`src/rtl/apb_regfile_slave.sv`:
```
// APB completer with NUM_REGS read/write registers, WAIT_STATES extra access cycles and
// pslverr on out-of-range or misaligned addresses. Define APB_PSTRB_EN for byte-lane write strobes.
module apb_regfile_slave #(
  parameter int DATA_W      = 32,
  parameter int ADDR_W      = 32,
  parameter int NUM_REGS    = 8,
  parameter int WAIT_STATES = 0
) (
  input  logic                       pclk,
  input  logic                       preset,
  input  logic                       pselx,
  input  logic                       penable,
  input  logic                       pwrite,
  input  logic [ADDR_W-1:0]          paddr,
  input  logic [DATA_W-1:0]          pwdata,
`ifdef APB_PSTRB_EN
  input  logic [DATA_W/8-1:0]        pstrb,
`endif
  output logic                       pready,
  output logic                       pslverr,
  output logic [DATA_W-1:0]          prdata,
  output logic [NUM_REGS*DATA_W-1:0] regs_o
);

  localparam int BYTES = DATA_W / 8;
  localparam int OFF_W = $clog2(BYTES);
  localparam int IDX_W = (NUM_REGS > 1) ? $clog2(NUM_REGS) : 1;

  typedef enum logic [0:0] {ST_IDLE = 1'b0, ST_ACCESS = 1'b1} state_t;

  state_t            state_r;
  state_t            state_next_s;
  logic [DATA_W-1:0] regs_r [NUM_REGS];
  logic [3:0]        wait_cnt_r;
  logic [IDX_W-1:0]  idx_r;
  logic              write_r;
  logic              err_r;
  logic [DATA_W-1:0] prdata_r;

  logic [ADDR_W-1:0] idx_full_s;
  logic [IDX_W-1:0]  idx_s;
  logic              err_s;
  logic              setup_s;
  logic              abort_s;
  logic              pready_s;
  logic [BYTES-1:0]  strb_s;

  // Address decode of the live bus; only consumed at the setup-phase edge.
  always_comb begin
    idx_full_s = paddr >> OFF_W;
    idx_s      = idx_full_s[IDX_W-1:0];
    err_s      = (idx_full_s >= ADDR_W'(NUM_REGS)) || (|(paddr & ADDR_W'(BYTES - 1)));
    setup_s    = (state_r == ST_IDLE) && pselx && !penable;
    abort_s    = (state_r == ST_ACCESS) && !pselx;
`ifdef APB_PSTRB_EN
    strb_s     = pstrb;
`else
    strb_s     = {BYTES{1'b1}};
`endif
  end

  // FSM state register.
  always_ff @(posedge pclk) begin
    if (preset) begin
      state_r <= ST_IDLE;
    end else begin
      state_r <= state_next_s;
    end
  end

  // FSM next-state logic; an abort (pselx dropped) wins over completion.
  always_comb begin
    state_next_s = state_r;
    case (state_r)
      ST_IDLE: begin
        if (setup_s) state_next_s = ST_ACCESS;
        else         state_next_s = ST_IDLE;
      end
      ST_ACCESS: begin
        if (abort_s || pready_s) state_next_s = ST_IDLE;
        else                     state_next_s = ST_ACCESS;
      end
      default: state_next_s = ST_IDLE;
    endcase
  end

  // FSM outputs, decoded from registered state plus penable.
  always_comb begin
    pready_s = (state_r == ST_ACCESS) && (wait_cnt_r == 4'd0) && penable;
    pready   = pready_s;
    pslverr  = pready_s & err_r;
    prdata   = prdata_r;
  end

  // Transfer latches, wait counter, read data and the register bank.
  always_ff @(posedge pclk) begin
    if (preset) begin
      wait_cnt_r <= 4'd0;
      idx_r      <= {IDX_W{1'b0}};
      write_r    <= 1'b0;
      err_r      <= 1'b0;
      prdata_r   <= {DATA_W{1'b0}};
      for (int i = 0; i < NUM_REGS; i++) begin
        regs_r[i] <= {DATA_W{1'b0}};
      end
    end else if (setup_s) begin
      idx_r      <= idx_s;
      write_r    <= pwrite;
      err_r      <= err_s;
      wait_cnt_r <= 4'(WAIT_STATES);
      if (!pwrite && !err_s) prdata_r <= regs_r[idx_s];
      else                   prdata_r <= {DATA_W{1'b0}};
    end else if (abort_s) begin
      prdata_r <= {DATA_W{1'b0}};
    end else if (pready_s) begin
      prdata_r <= {DATA_W{1'b0}};
      if (write_r && !err_r) begin
        for (int b = 0; b < BYTES; b++) begin
          if (strb_s[b]) regs_r[idx_r][b*8 +: 8] <= pwdata[b*8 +: 8];
        end
      end
    end else if ((state_r == ST_ACCESS) && penable && (wait_cnt_r != 4'd0)) begin
      wait_cnt_r <= wait_cnt_r - 4'd1;
    end
  end

  for (genvar g = 0; g < NUM_REGS; g++) begin : g_regs_o
    assign regs_o[g*DATA_W +: DATA_W] = regs_r[g];
  end

endmodule

```
`config.mk`:
```
export PLATFORM = ihp-sg13g2
export DESIGN_NAME = apb_regfile_slave
export DESIGN_NICKNAME = d
export VERILOG_FILES = /design/src/rtl/apb_regfile_slave.sv
export SDC_FILE = /design/constraint.sdc
export NUM_CORES = 1
export LEC_CHECK = 0
export CAP_MARGIN = 20
export CORE_ASPECT_RATIO = 1.1
export CORE_UTILIZATION = 61
export CTS_BUF_LIST = sg13g2_buf_16
export DETAILED_ROUTE_END_ITERATION = 16
export DONT_BUFFER_PORTS = 1
export GPL_ROUTABILITY_DRIVEN = 0
export PLACE_DENSITY = 0.85
export SYNTH_ARGS = -nofsm -noshare
export SYNTH_HDL_FRONTEND = slang
export SYNTH_SLANG_ARGS = --single-unit
```
`constraint.sdc`:
```
create_clock -name pclk -period 2.91 [get_ports pclk]
set_clock_uncertainty 0.1 [all_clocks]
set_input_delay 0.873 -clock pclk [delete_from_list [all_inputs] [get_ports pclk]]
set_output_delay 0.873 -clock pclk [all_outputs]
set_load 0.02 [all_outputs]
```
==> results.txt, run 1 <==
- Static leakage: 1040 nW
* Launching element type of the critical path: input pin
- Remaining design rule violation count: 0
- Simple logic cell fraction of the synthesized area: 12.7%
* Final max-slew violation count: 0
- The number of antenna violations at the first check in global routing came to 0.
- For this configuration, the core starts out at a cell density of 62.1%.
- Setup repair bufs after CTS: 0
* Layout cell share with drive strength beyond 1: roughly 4.8%
- Of the total synthesized cell area, the portion taken by XOR and XNOR cells is 0%.
* Width of the chip: around 240 µm
- Dominant combinational cell family by area after synthesis: multiplexers
* Share of cell area taken by muxes after synthesis: around 26%
- Transition time at the pin with the least slew margin: 0.382 ns
- Netlist Area Pre-Place: 27400 µm²
- Summed over all instances, the cell type with the most area after synthesis is sg13g2_dfrbpq_1.
* Count of final setup violators: 0
- For the worst setup path, the data required time is 1.94 ns.
* Resized cells post-CTS: 0
* CTS H-tree lvls: 3
- Via count of the first global-routing pass: 9803
- TNS Setup: 0 ns
- Vert. Die Dim: 257 µm
- Length of the first detailed-routing pass in iterations: 4
- Largest voltage drop on the vdd net: approximately 7700 µV
* Most frequent cells in the layout: sg13g2_dfrbpq_1 (298), sg13g2_tiehi (298), sg13g2_nor2b_1 (290)
- Pin count of the biggest net entering global routing: 268
- Global routing used around an eighth of the available tracks.
* Final core occ: 69.9%
- Detailed placement finished with a half-perimeter wire length of 43200 µm.
- Number of placement rows: 58
- Counting the fill cells in the layout gives approximately 1900.
- The repair_antennas step left the layout with diodes totalling 0.
* Time the final worst path needs with I/O delays and setup: 2.39 ns
- At the end of the flow, the number of nets in the layout was 1557.
* Max-cap check violation count: 0
- Total CTS buffers: 47
- Setup repair after global routing left no endpoint under its margin.
* Maximum clock path buffer count: 3
- PD cells: 306 nW/µm²
* Num tapcells: 0
- Synthesis inferred 298 register bits.
- The floorplan step defined a die boundary enclosing 61100 µm².
- By startpoint and endpoint, the worst setup path is classified as in2out.
- Cell types occupying the most area after synthesis: sg13g2_dfrbpq_1 (53%), sg13g2_mux2_1 (17%), sg13g2_nor2b_1 (9.6%), sg13g2_mux4_1 (8.9%), sg13g2_buf_1 (2.3%)
- In this run, post-CTS hold repair placed 0 buffers.
- After detailed routing, the number of vias per cell comes to 6.36.
- For this run, the number of Yosys warnings is 1.
* Avg Synthesized Cell Area: 22.7 µm²
- I/O pin total: 359
- The total area inside the core boundary comes to around 44000 µm².
- Max-fanout violation count: 0
* Global-route wire length before repair: about 84000 µm
- The count of nets left with antenna violations once routing finished came out at 0.
- Data arrival time of the critical path: around 1.4 ns
* Maximum net fanout on the critical path: 4
- Measured against its own limit, the worst slew margin works out to 84.8%.
- Detailed routing placed a total of 1300 µm of wire on Metal4.
* Sequential-to-total area share from yosys stat: between 50% and 60%
- After detailed routing, the wire length on Metal2 is roughly 31000 µm.
* Synth unique cells: 28
- The final hold violation count is 0.
- TritonCTS built the clock tree.
- Summed over its instances, the top area cell type makes up 53.2% of the synthesized netlist area.
* Clock Latency Late Sink: 0.26 ns
- In the detailed route, the total length drawn on Metal3 is 25700 µm.
- The flow ran to the end, and the final reports show no timing, DRC or antenna violations.
- Share of the clock period used by the worst path after layout: between 80% and 90%
* Critical path capture point type: output pin
* Area fraction in compound gates after synthesis: roughly 2.6%
- The clock net in this run drives a total of 298 sinks.
* Clock transition at path regs: 0.03 ns
- Wire per inst: 39.1 µm
- Quantity of I/O buffers inserted on ports: 0
* CTS Root Buffer Type: sg13g2_buf_16
* Layout overhead on the synthesized area: 12.6%
* Mapped Cells: 1210
- Overall via count from detail_route: 9473
- For this block, the routed nets add up to 58200 µm of wire.
- Max Freq: 418 MHz
- The tightest min-delay check is of the reg2reg type.
- Initial detailed-routing violation count: 546
- Grt ovf: 0
-- where the power goes --
group          internal (mW)  total [mW]  switching (mW)
sequential              5.56        5.56         0.00469
clock                   2.50        3.71            1.21
combinational         0.0943       0.163          0.0684
total                   8.15        9.44            1.29
-- layer usage --
| metal | vias up | GRT usage, % | part of all wire (%) |
|---|---|---|---|
| Metal5 | - | 0 | 0 |
| Metal4 | 0 | 0.431 | 2.2 |
| Metal3 | 176 | 19.2 | 44 |
| Metal2 | 4504 | 30.0 | 54 |
| Metal1 | 4793 | - | - |
-- registers in the layout (all words and copies together) (netlist names) --
register and count:
state_r 1, err_r 1, regs_r 256, write_r 1, wait_cnt_r 4, prdata 32, idx_r 3
-- kinds of logic after synthesis --
family | count (synthesis)
muxes | 320
buffers and inverters | 140
DFF | 298
and+or+nand+nor | 373
AOI/OAI and AO/OA | 78
other | 1
-- Yosys cell counts --
cell type        number
sg13g2_a21oi_1       41
sg13g2_a22oi_1        1
sg13g2_and2_1         2
sg13g2_and3_1         2
sg13g2_buf_1         88
sg13g2_buf_2          7
sg13g2_buf_4         15
sg13g2_buf_8         25
sg13g2_dfrbpq_1     298
sg13g2_inv_1          4
sg13g2_inv_8          1
sg13g2_mux2_1       256
sg13g2_mux4_1        64
sg13g2_nand2_1        4
sg13g2_nand2_2        1
sg13g2_nand2b_1       6
sg13g2_nand3_1        4
sg13g2_nand3b_1       3
sg13g2_nand4_1       42
sg13g2_nor2_1         4
sg13g2_nor2_2         1
sg13g2_nor2b_1      290
sg13g2_nor3_1         6
sg13g2_nor4_1         6
sg13g2_o21ai_1       36
sg13g2_or2_1          1
sg13g2_or4_1          1
sg13g2_tiehi          1
-- critical path, cell delays in order --
cell	delay [ns]
sg13g2_nand3b_1	0.11
sg13g2_nand2b_1	0.21
sg13g2_inv_8	0.05
sg13g2_and2_1	0.17
-- layout make-up --
cell class | count | area [µm²] | share of cell area (%)
timing repair buffer | 67 | 541 | 1.75
clock buffer | 50 | 2270 | 7.34
multi-input combinational | 771 | 11300 | 36.5
inverter | 5 | 39.9 | 0.129
sequential | 298 | 14600 | 47.3
tie | 298 | 2160 | 7.00
-- worst paths after layout --
kind	start	to	slack (ns)	depth (start not counted)
max reg2reg	state_r$_SDFF_PP0_	regs_r[7][22]$_SDFFCE_PN0P_	0.99	7
min reg2reg	wait_cnt_r[3]$_SDFFE_PP0P_	wait_cnt_r[3]$_SDFFE_PP0P_	0.19	1
max	penable	pslverr	0.52	4
min	wait_cnt_r[3]$_SDFFE_PP0P_	wait_cnt_r[3]$_SDFFE_PP0P_	0.19	1
-- metrics by stage --
stage	power (mW)	setup WS [ns]	cells	cell area, µm²	hold WS [ns]
after CTS	9.45	0.510	1489	30900	0.198
after detailed placement	5.76	0.408	1439	28600	0.189
after global placement	5.76	0.482	1439	28600	0.184
after floorplan	5.84	0.586	1507	29600	0.170
after global routing	9.61	0.481	1489	30900	0.209
final	9.44	0.515	1489	30900	0.195
(Power assumes the default switching activity.)
==> inputs of run 2 (changes only) <==
--- a/config.mk
+++ b/config.mk
@@ -5,6 +5,7 @@
 export SDC_FILE = /design/constraint.sdc
 export NUM_CORES = 1
 export LEC_CHECK = 0
+export ABC_AREA = 1
 export CAP_MARGIN = 20
 export CORE_ASPECT_RATIO = 1.1
 export CORE_UTILIZATION = 61
==> constraint.sdc (replaced) <==
create_clock -name pclk -period 2.4 [get_ports pclk]
set_clock_uncertainty 0.1 [all_clocks]
set_input_delay 0.72 -clock pclk [delete_from_list [all_inputs] [get_ports pclk]]
set_output_delay 0.72 -clock pclk [all_outputs]
set_load 0.02 [all_outputs]
==> results.txt, run 2 <==
- The slew at the pin with the worst max-slew slack was 0.296 ns (-0.0861 ns).
- Among all flip-flop cells after synthesis, the most frequent one is sg13g2_dfrbpq_1.
* Clk sinks: 298 (unchanged)
* Kind of cell adding the most delay to the critical path: simple AND/OR/NAND/NOR gates
* Diodes inserted: 0 (unchanged)
- Pin count of the biggest net entering global routing: 162 (-40%)
- Total number of nets in the final design: 2524 (+62%)
- Total power consumption of the routed design: 11.6 mW (+23%)
- The path with the worst hold slack has its endpoint at err_r$_SDFFE_PP0P_.
- The total wire length after detailed routing came to 74000 µm (+27%).
* Netlist Area Pre-Place: 32700 µm² (+19%)
- Time the final worst path needs with I/O delays and setup: 2.06 ns
- I/O pin total: 359 (unchanged)
- The share of the yosys chip area belonging to registers came to 44.6% (-8.6 points).
* Layout overhead on the synthesized area: 7.27%
- The area of the die is 71100 µm² (+17%).
- Synth unique cells: 28 (unchanged)
- CORE AREA: 52500 µm² (+19%)
* Worst rel slew slack: 88.2% (+3.4 points)
- The worst reg-to-reg setup slack is 0.67 ns (-0.32 ns).
- The total DRC errors in the routed layout was 0 (unchanged).
* CTS H-tree lvls: 3 (unchanged)
- Number of stages on the worst hold path: 2 (+1)
- The final hold violation count came to 0 (unchanged).
- Max-fanout violation count: 0 (unchanged)
- The via-per-instance ratio came to 5.94 (-6.7%).
- For this design, the slowest cell found on the critical path is sg13g2_nor2_1.
* Setup repair bufs after CTS: 0 (unchanged)
- The count of pins over their slew limit was 0 (unchanged).
* TNS Setup: 0 ns (unchanged)
- The first-pass GRT wire length is 110000 µm (+31%).
- The initial DRC count came to 1033 (+89%).
- Leading post-synthesis cells by instance count: sg13g2_nand2_1 (524), sg13g2_nand3_1 (331), sg13g2_dfrbpq_1 (298)
- Class of the worst hold path: reg2reg
- The worst setup path is captured at an output pin.
- Grt ovf: 0 (unchanged)
* Result of the run: complete, no violations
* Initial core utilization: 62.4% (+0.34 points)
- The count of port buffers added during placement came to 0 (unchanged).
* Critical hold path startpoint: err_r$_SDFFE_PP0P_
* PD cells: 331 nW/µm² (+8.4%)
- Synth area leader: sg13g2_dfrbpq_1
* Length of the first detailed-routing pass in iterations: 5 (+1)
- Synthesis Warnings: 1 (unchanged)
- In the finished design, the share of the clock period the worst path needs comes to 85.9%.
- Wire per inst: 30.1 µm (-23%)
- The critical path data required time is 1.58 ns (-0.36 ns).
* Maximum net fanout on the critical path: 5 (+1)
- The mean cell area of the mapped netlist is 15.5 µm² (-32%).
- STA classifies the critical path startpoint as an input pin.
* Mapped Cells: 2115 (+75%)
- The number of setup violations in the final report was 0 (unchanged).
- The largest incremental delay on the critical path came to 0.26 ns (+0.05 ns).
* Largest voltage drop on the vdd net: 10500 µV (+36%)
- Crit path kind: in2out
* Number of placement rows: 63 (+8.6%)
* Clock transition at path regs: 0.02 ns (about the same)
- Num tapcells: 0 (unchanged)
* Register containing the most flip-flops in the final layout: regs_r
- Overall via count from detail_route: 14600 (+54%)
- The clock latency on the worst-skew pair was 0.26 ns (about the same).
- Yosys attributes the largest share of cell area to sg13g2_dfrbpq_1 (45%), sg13g2_nand2_1 (12%), sg13g2_nand3_1 (9.2%), sg13g2_nand2b_2 (7.5%), sg13g2_nand2_2 (5.6%).
* Maximum clock path buffer count: 3 (unchanged)
- The remaining antenna violation count came to 0 (unchanged).
- Overall global routing resource usage: 13.4% (+1.2 points)
- CTS tree: done
* CTS Root Buffer Type: sg13g2_buf_16
- Total half-perimeter wirelength after legalization and detailed placement: 56900 µm (+32%)
- The hold-fix buffer count after cts came to 0 (unchanged).
- The number of flip-flops in the largest register is 256 (unchanged).
- The share of the synthesized area in the top cell type is 44.6% (-8.6 points).
- The most common cell in the synthesized netlist is sg13g2_nand2_1.
- The total of flip-flops plus latches after synthesis came to 298 (unchanged).
- Static leakage: 1300 nW (+26%)
- Leaving out fill and tap cells, the most frequent cell in the layout is sg13g2_nand2_1.
- The signal on the critical path passes through nand2_2 > nand3b_1 > nor2_1.
- Resized cells post-CTS: 0 (unchanged)
- Depth of the worst register-to-register path: 8 (+1)
- The worst path buffer plus inverter count was 0 (-1).
* Multi-input gate area: 13900 µm² (+24%)
- Unrepaired setup endpoints after global routing: false
- Via count of the first global-routing pass: 13800 (+41%)
- Most frequent cells in the layout: sg13g2_nand2_1 (524), sg13g2_nand3_1 (331), sg13g2_dfrbpq_1 (298), sg13g2_tiehi (298)
- Width of the chip: 256 µm (+7.9%)
- Max Freq: 485 MHz
* Number of antenna violations at the first check in global routing: 0 (unchanged)
* Total CTS buffers: 47 (unchanged)
* Footprint of the flip-flops and latches: 14600 µm² (unchanged)
- Worst reg2reg path endpoint: regs_r[7][11]$_SDFFCE_PN0P_
- Worst r2r src: state_r$_SDFF_PP0_
* Data arrival time of the critical path: 1.24 ns (-0.18 ns)
- Layout cell share with drive strength beyond 1: 17.8% (+13 points)
* Fillers: 2512 (+35%)
- Vert. Die Dim: 278 µm (+8.0%)
- Max-cap check violation count: 0 (unchanged)
-- run 2: worst min-delay path: stages (launching register included) --
cell,delay (ns)
sg13g2_dfrbpq_1,0.17
sg13g2_nand2_1,0.04
sg13g2_o21ai_1,0.04
-- run 2: cell type report --
class	count	share of cell area, %
clock buffers	50	6.46
inverters	110	1.81
multi-input cells	1520	39.7
flip-flops and latches	298	41.6
tie cells	298	6.16
repair buffers	180	4.34
-- run 2: how the worst max path moves through the flow --
| stage | start | end | slack [ns] | depth (start not counted) |
|---|---|---|---|---|
| 3_3_place_gp | penable | regs_r[3][16]$_SDFFCE_PN0P_ | 0.23 | 9 |
| 4_1_cts | penable | pslverr | 0.35 | 3 |
| 2_1_floorplan | penable | pslverr | 0.49 | 4 |
| 3_5_place_dp | penable | regs_r[3][17]$_SDFFCE_PN0P_ | 0.18 | 9 |
| 5_1_grt | penable | pslverr | 0.31 | 3 |
| 6_report | penable | pslverr | 0.34 | 3 |
-- run 2: kinds of logic (layout without fill, tap and decap cells) --
logic type,Yosys count,after routing,synth area share [%]
AO/OA/AOI/OAI,71,71,1.97
XOR/XNOR,1,1,0.0443
buffers and inverters,296,340,12.8
flip-flops,298,298,44.6
other,1,298,0.0222
AND/OR/NAND/NOR,1448,1448,40.5
-- run 2: stage by stage --
| step | setup WS (ns) | hold slack [ns] | util, % | instance area [µm²] | cells |
|---|---|---|---|---|---|
| 2_1_floorplan | 0.487 | 0.168 | - | 34900 | 2412 |
| 3_3_place_gp | 0.227 | 0.181 | 62.6 | 32800 | 2405 |
| 3_5_place_dp | 0.184 | 0.183 | 62.6 | 32900 | 2406 |
| 4_1_cts | 0.349 | 0.191 | 66.9 | 35100 | 2456 |
| 5_1_grt | 0.310 | 0.206 | 66.9 | 35100 | 2456 |
| 6_report | 0.338 | 0.189 | 66.9 | 35100 | 2456 |
-- run 2: where the power goes --
part | switching (mW) | internal, mW | total [mW]
combinational | 0.239 | 0.102 | 0.341
sequential | 0.00805 | 6.74 | 6.75
clock | 1.51 | 3.03 | 4.54
total | 1.76 | 9.87 | 11.6
-- run 2: per-layer routing --
layer / part of all wire [%] / routed length (µm) / track usage (%) / up-vias
Metal1: - / - / - / 7205
Metal2: 52 / 38300 / 34.2 / 6778
Metal3: 43 / 31700 / 20.4 / 598
Metal4: 5.3 / 3920 / 0.329 / 2
Metal5: 0.031 / 23 / 0 / -
==> inputs of run 3 (changes only) <==
--- a/config.mk
+++ b/config.mk
@@ -8,12 +8,12 @@
 export ABC_AREA = 1
 export CAP_MARGIN = 20
 export CORE_ASPECT_RATIO = 1.1
-export CORE_UTILIZATION = 61
+export CORE_UTILIZATION = 39
 export CTS_BUF_LIST = sg13g2_buf_16
 export DETAILED_ROUTE_END_ITERATION = 16
 export DONT_BUFFER_PORTS = 1
 export GPL_ROUTABILITY_DRIVEN = 0
-export PLACE_DENSITY = 0.85
+export PLACE_DENSITY = 0.6
 export SYNTH_ARGS = -nofsm -noshare
 export SYNTH_HDL_FRONTEND = slang
 export SYNTH_SLANG_ARGS = --single-unit
==> constraint.sdc (replaced) <==
create_clock -name pclk -period 2.4 [get_ports pclk]
set_clock_uncertainty 0.1 [all_clocks]
set_input_delay 0.24 -clock pclk [delete_from_list [all_inputs] [get_ports pclk]]
set_output_delay 0.24 -clock pclk [all_outputs]
set_load 0.02 [all_outputs]
==> results.txt, run 3 (synthesis gave the netlist of run 2 again) <==
- Layout overhead on the synthesized area: 8.18%
- The via-per-instance ratio is 5.66 (-4.6%).
- Flip-flop count of the largest register, all copies and words added: 256 (unchanged)
- The slowest stage of the critical path belongs to the cell sg13g2_nor2_2.
* I/O pin total: 359 (unchanged)
- Fillers: 5173 (+110%)
- The number of clock sinks came to 298 (unchanged).
* Launching element type of the critical path: flip-flop
* Data arrival time of the critical path: 1.94 ns (+0.70 ns)
- Result of the run: complete, no violations
* Clock Latency Late Sink: 0.28 ns (+0.02 ns)
- Layout cell share with drive strength beyond 1: 17.0% (-0.86 points)
* Floorplan die area: 105000 µm² (+48%)
* CTS Root Buffer Type: sg13g2_buf_16
- The library cells used most frequently in the layout, excluding fill and tap cells, are sg13g2_nand2_1 (524), sg13g2_nand3_1 (331), sg13g2_dfrbpq_1 (298), sg13g2_tiehi (298).
- The count of pins over their slew limit came to 0 (unchanged).
- Largest voltage drop on the vdd net: 6490 µV (-38%)
- Grt ovf: 0 (unchanged)
* Highest cell delay on the worst timing path: 0.25 ns (about the same)
- The setup slack after placement is 0.504 ns (+0.320 ns).
- Quantity of I/O buffers inserted on ports: 0 (unchanged)
- Max Freq: 531 MHz (+9.5%)
* CORE AREA: 83500 µm² (+59%)
* Clock transition at path regs: 0.02 ns (about the same)
- The standard-cell row count is 80 (+27%).
* Final-report hold violation count: 0 (unchanged)
- STA classifies the critical path endpoint as a flip-flop.
* TNS Setup: 0 ns (unchanged)
* Setup repair bufs after CTS: 0 (unchanged)
- The register area is 14600 µm² (unchanged).
- Maximum clock path buffer count: 3 (unchanged)
- Share of the clock period used by the worst path after layout: 78.4% (-7.5 points)
- Num tapcells: 0 (unchanged)
* Via count of the first global-routing pass: 13900 (+0.59%)
- List of cells traversed by the critical path: nand2_2 > nand3b_1 > nor2_2 > nand3_1 > buf_1 > buf_1 > buf_1 > nand2b_2 > nand2_2
* Max-cap check violation count: 0 (unchanged)
- Overall global routing resource usage: 9.65% (-3.7 points)
- Diodes inserted: 0 (unchanged)
- The number of buffers created by CTS was 47 (unchanged).
* Critical path required time: 2.46 ns (+0.88 ns)
- Post-route setup slack: 0.518 ns (+0.179 ns)
- Pin count of the biggest net entering global routing: 162 (unchanged)
- Crit path kind: reg2reg
- Initial detailed-routing violation count: 725 (-30%)
- The number of nets in the final layout was 2542 (+0.71%).
* Max-fanout violation count: 0 (unchanged)
* Detailed-route wire length: 79500 µm (+7.4%)
* Most common library cell in the layout ignoring fill and taps: sg13g2_nand2_1
* Worst-case hold slack: 0.00526 ns (-0.184 ns)
- Final core occ: 42.4% (-25 points)
- CTS tree: done
- CTS H-tree lvls: 3 (unchanged)
- The tightest min-delay check is of the in2reg type.
- The die outline height came to 339 µm (+22%).
- The number of setup violations in the final report came to 0 (unchanged).
* Static leakage: 3170 nW (+140%)
* Multi-input gate area: 13900 µm² (unchanged)
- The power per cell area was 333 nW/µm² (+0.66%).
* Width of the chip: 311 µm (+22%)
- CP dominant cell by count: sg13g2_buf_1
* Overall via count from detail_route: 14000 (-3.9%)
- The remaining antenna violation count is 0 (unchanged).
* Time the final worst path needs with I/O delays and setup: 1.88 ns (-0.179 ns)
- Length of the first detailed-routing pass in iterations: 5 (unchanged)
* Wire per inst: 32.1 µm (+6.7%)
* Transition time at the pin with the least slew margin: 0.366 ns (+0.0696 ns)
- Register containing the most flip-flops in the final layout: regs_r
* Total half-perimeter wirelength after legalization and detailed placement: 60400 µm (+6.1%)
* Global-route wire length before repair: 116000 µm (+5.3%)
- Unrepaired setup endpoints after global routing: false
- The total DRC errors in the routed layout was 0 (unchanged).
- The effective utilization at floorplan came to 39.2% (-23 points).
- The largest fanout on the critical path was 8 (+3).
- The relative max-transition margin was 85.4% (-2.8 points).
* Number of antenna violations at the first check in global routing: 0 (unchanged)
[run 3: cell types whose count changed in the layout (fill, tap and decap cells not counted)]
cell,delta
sg13g2_dlygate4sd3_1,+36
sg13g2_buf_4,-7
sg13g2_buf_8,-6
sg13g2_buf_2,-5
[run 3: timing repair]
| action | in CTS | in global routing |
|---|---|---|
| resized for setup | 0 | 0 |
| hold buffers | 36 | 0 |
| setup endpoints to repair | 0 | 0 |
| endpoints found under the hold margin | 290 | 0 |
[run 3: metal layers]
| metal | vias up | GRT usage, % | part of all wire [%] | routed length [µm] |
|---|---|---|---|---|
| Metal5 | - | 0 | 0.063 | 50 |
| Metal4 | 4 | 0.0759 | 2.9 | 2340 |
| Metal3 | 309 | 15.4 | 44 | 35300 |
| Metal2 | 6458 | 23.9 | 53 | 41800 |
| Metal1 | 7242 | - | - | - |
[run 3: metrics by stage]
step | cells | instance area (µm²) | power [mW]
after global placement | 2383 | 32500 | 7.12
after CTS | 2469 | 35400 | 11.8
after global routing | 2474 | 35400 | 12.1
after detailed placement | 2383 | 32500 | 7.13
final | 2474 | 35400 | 11.8
after floorplan | 2412 | 34900 | 7.20
[run 3: area by class of cell]
cell class              count  share of cell area, %
tie cells                 298                   6.11
inverters                 110                   1.79
flip-flops and latches    298                   41.2
repair buffers            198                   5.15
clock buffers              50                   6.40
multi-input cells        1520                   39.3
[run 3: where the power goes]
part	switching (mW)	total (mW)	internal, mW
clock network	1.59	4.62	3.03
logic	0.307	0.437	0.129
registers	0.00851	6.75	6.74
[run 3: final timing paths]
path                                                  from                     endpoint  slack (ns)  depth (start not counted)
worst min register to register  wait_cnt_r[3]$_SDFFE_PP0P_   wait_cnt_r[3]$_SDFFE_PP0P_        0.20                          2
worst min-delay path                              paddr[3]        idx_r[1]$_SDFFE_PP0P_       0.005                          2
worst max-delay path                    state_r$_SDFF_PP0_  regs_r[5][17]$_SDFFCE_PN0P_        0.52                          9
worst max register to register          state_r$_SDFF_PP0_  regs_r[5][17]$_SDFFCE_PN0P_        0.52                          9
[run 3: worst max-delay path, delay by kind of cell (launching register included)]
kind | cells | cell delay [ns]
flops | 1 | 0.21
buf+inv | 3 | 0.57
simple gates | 6 | 0.88
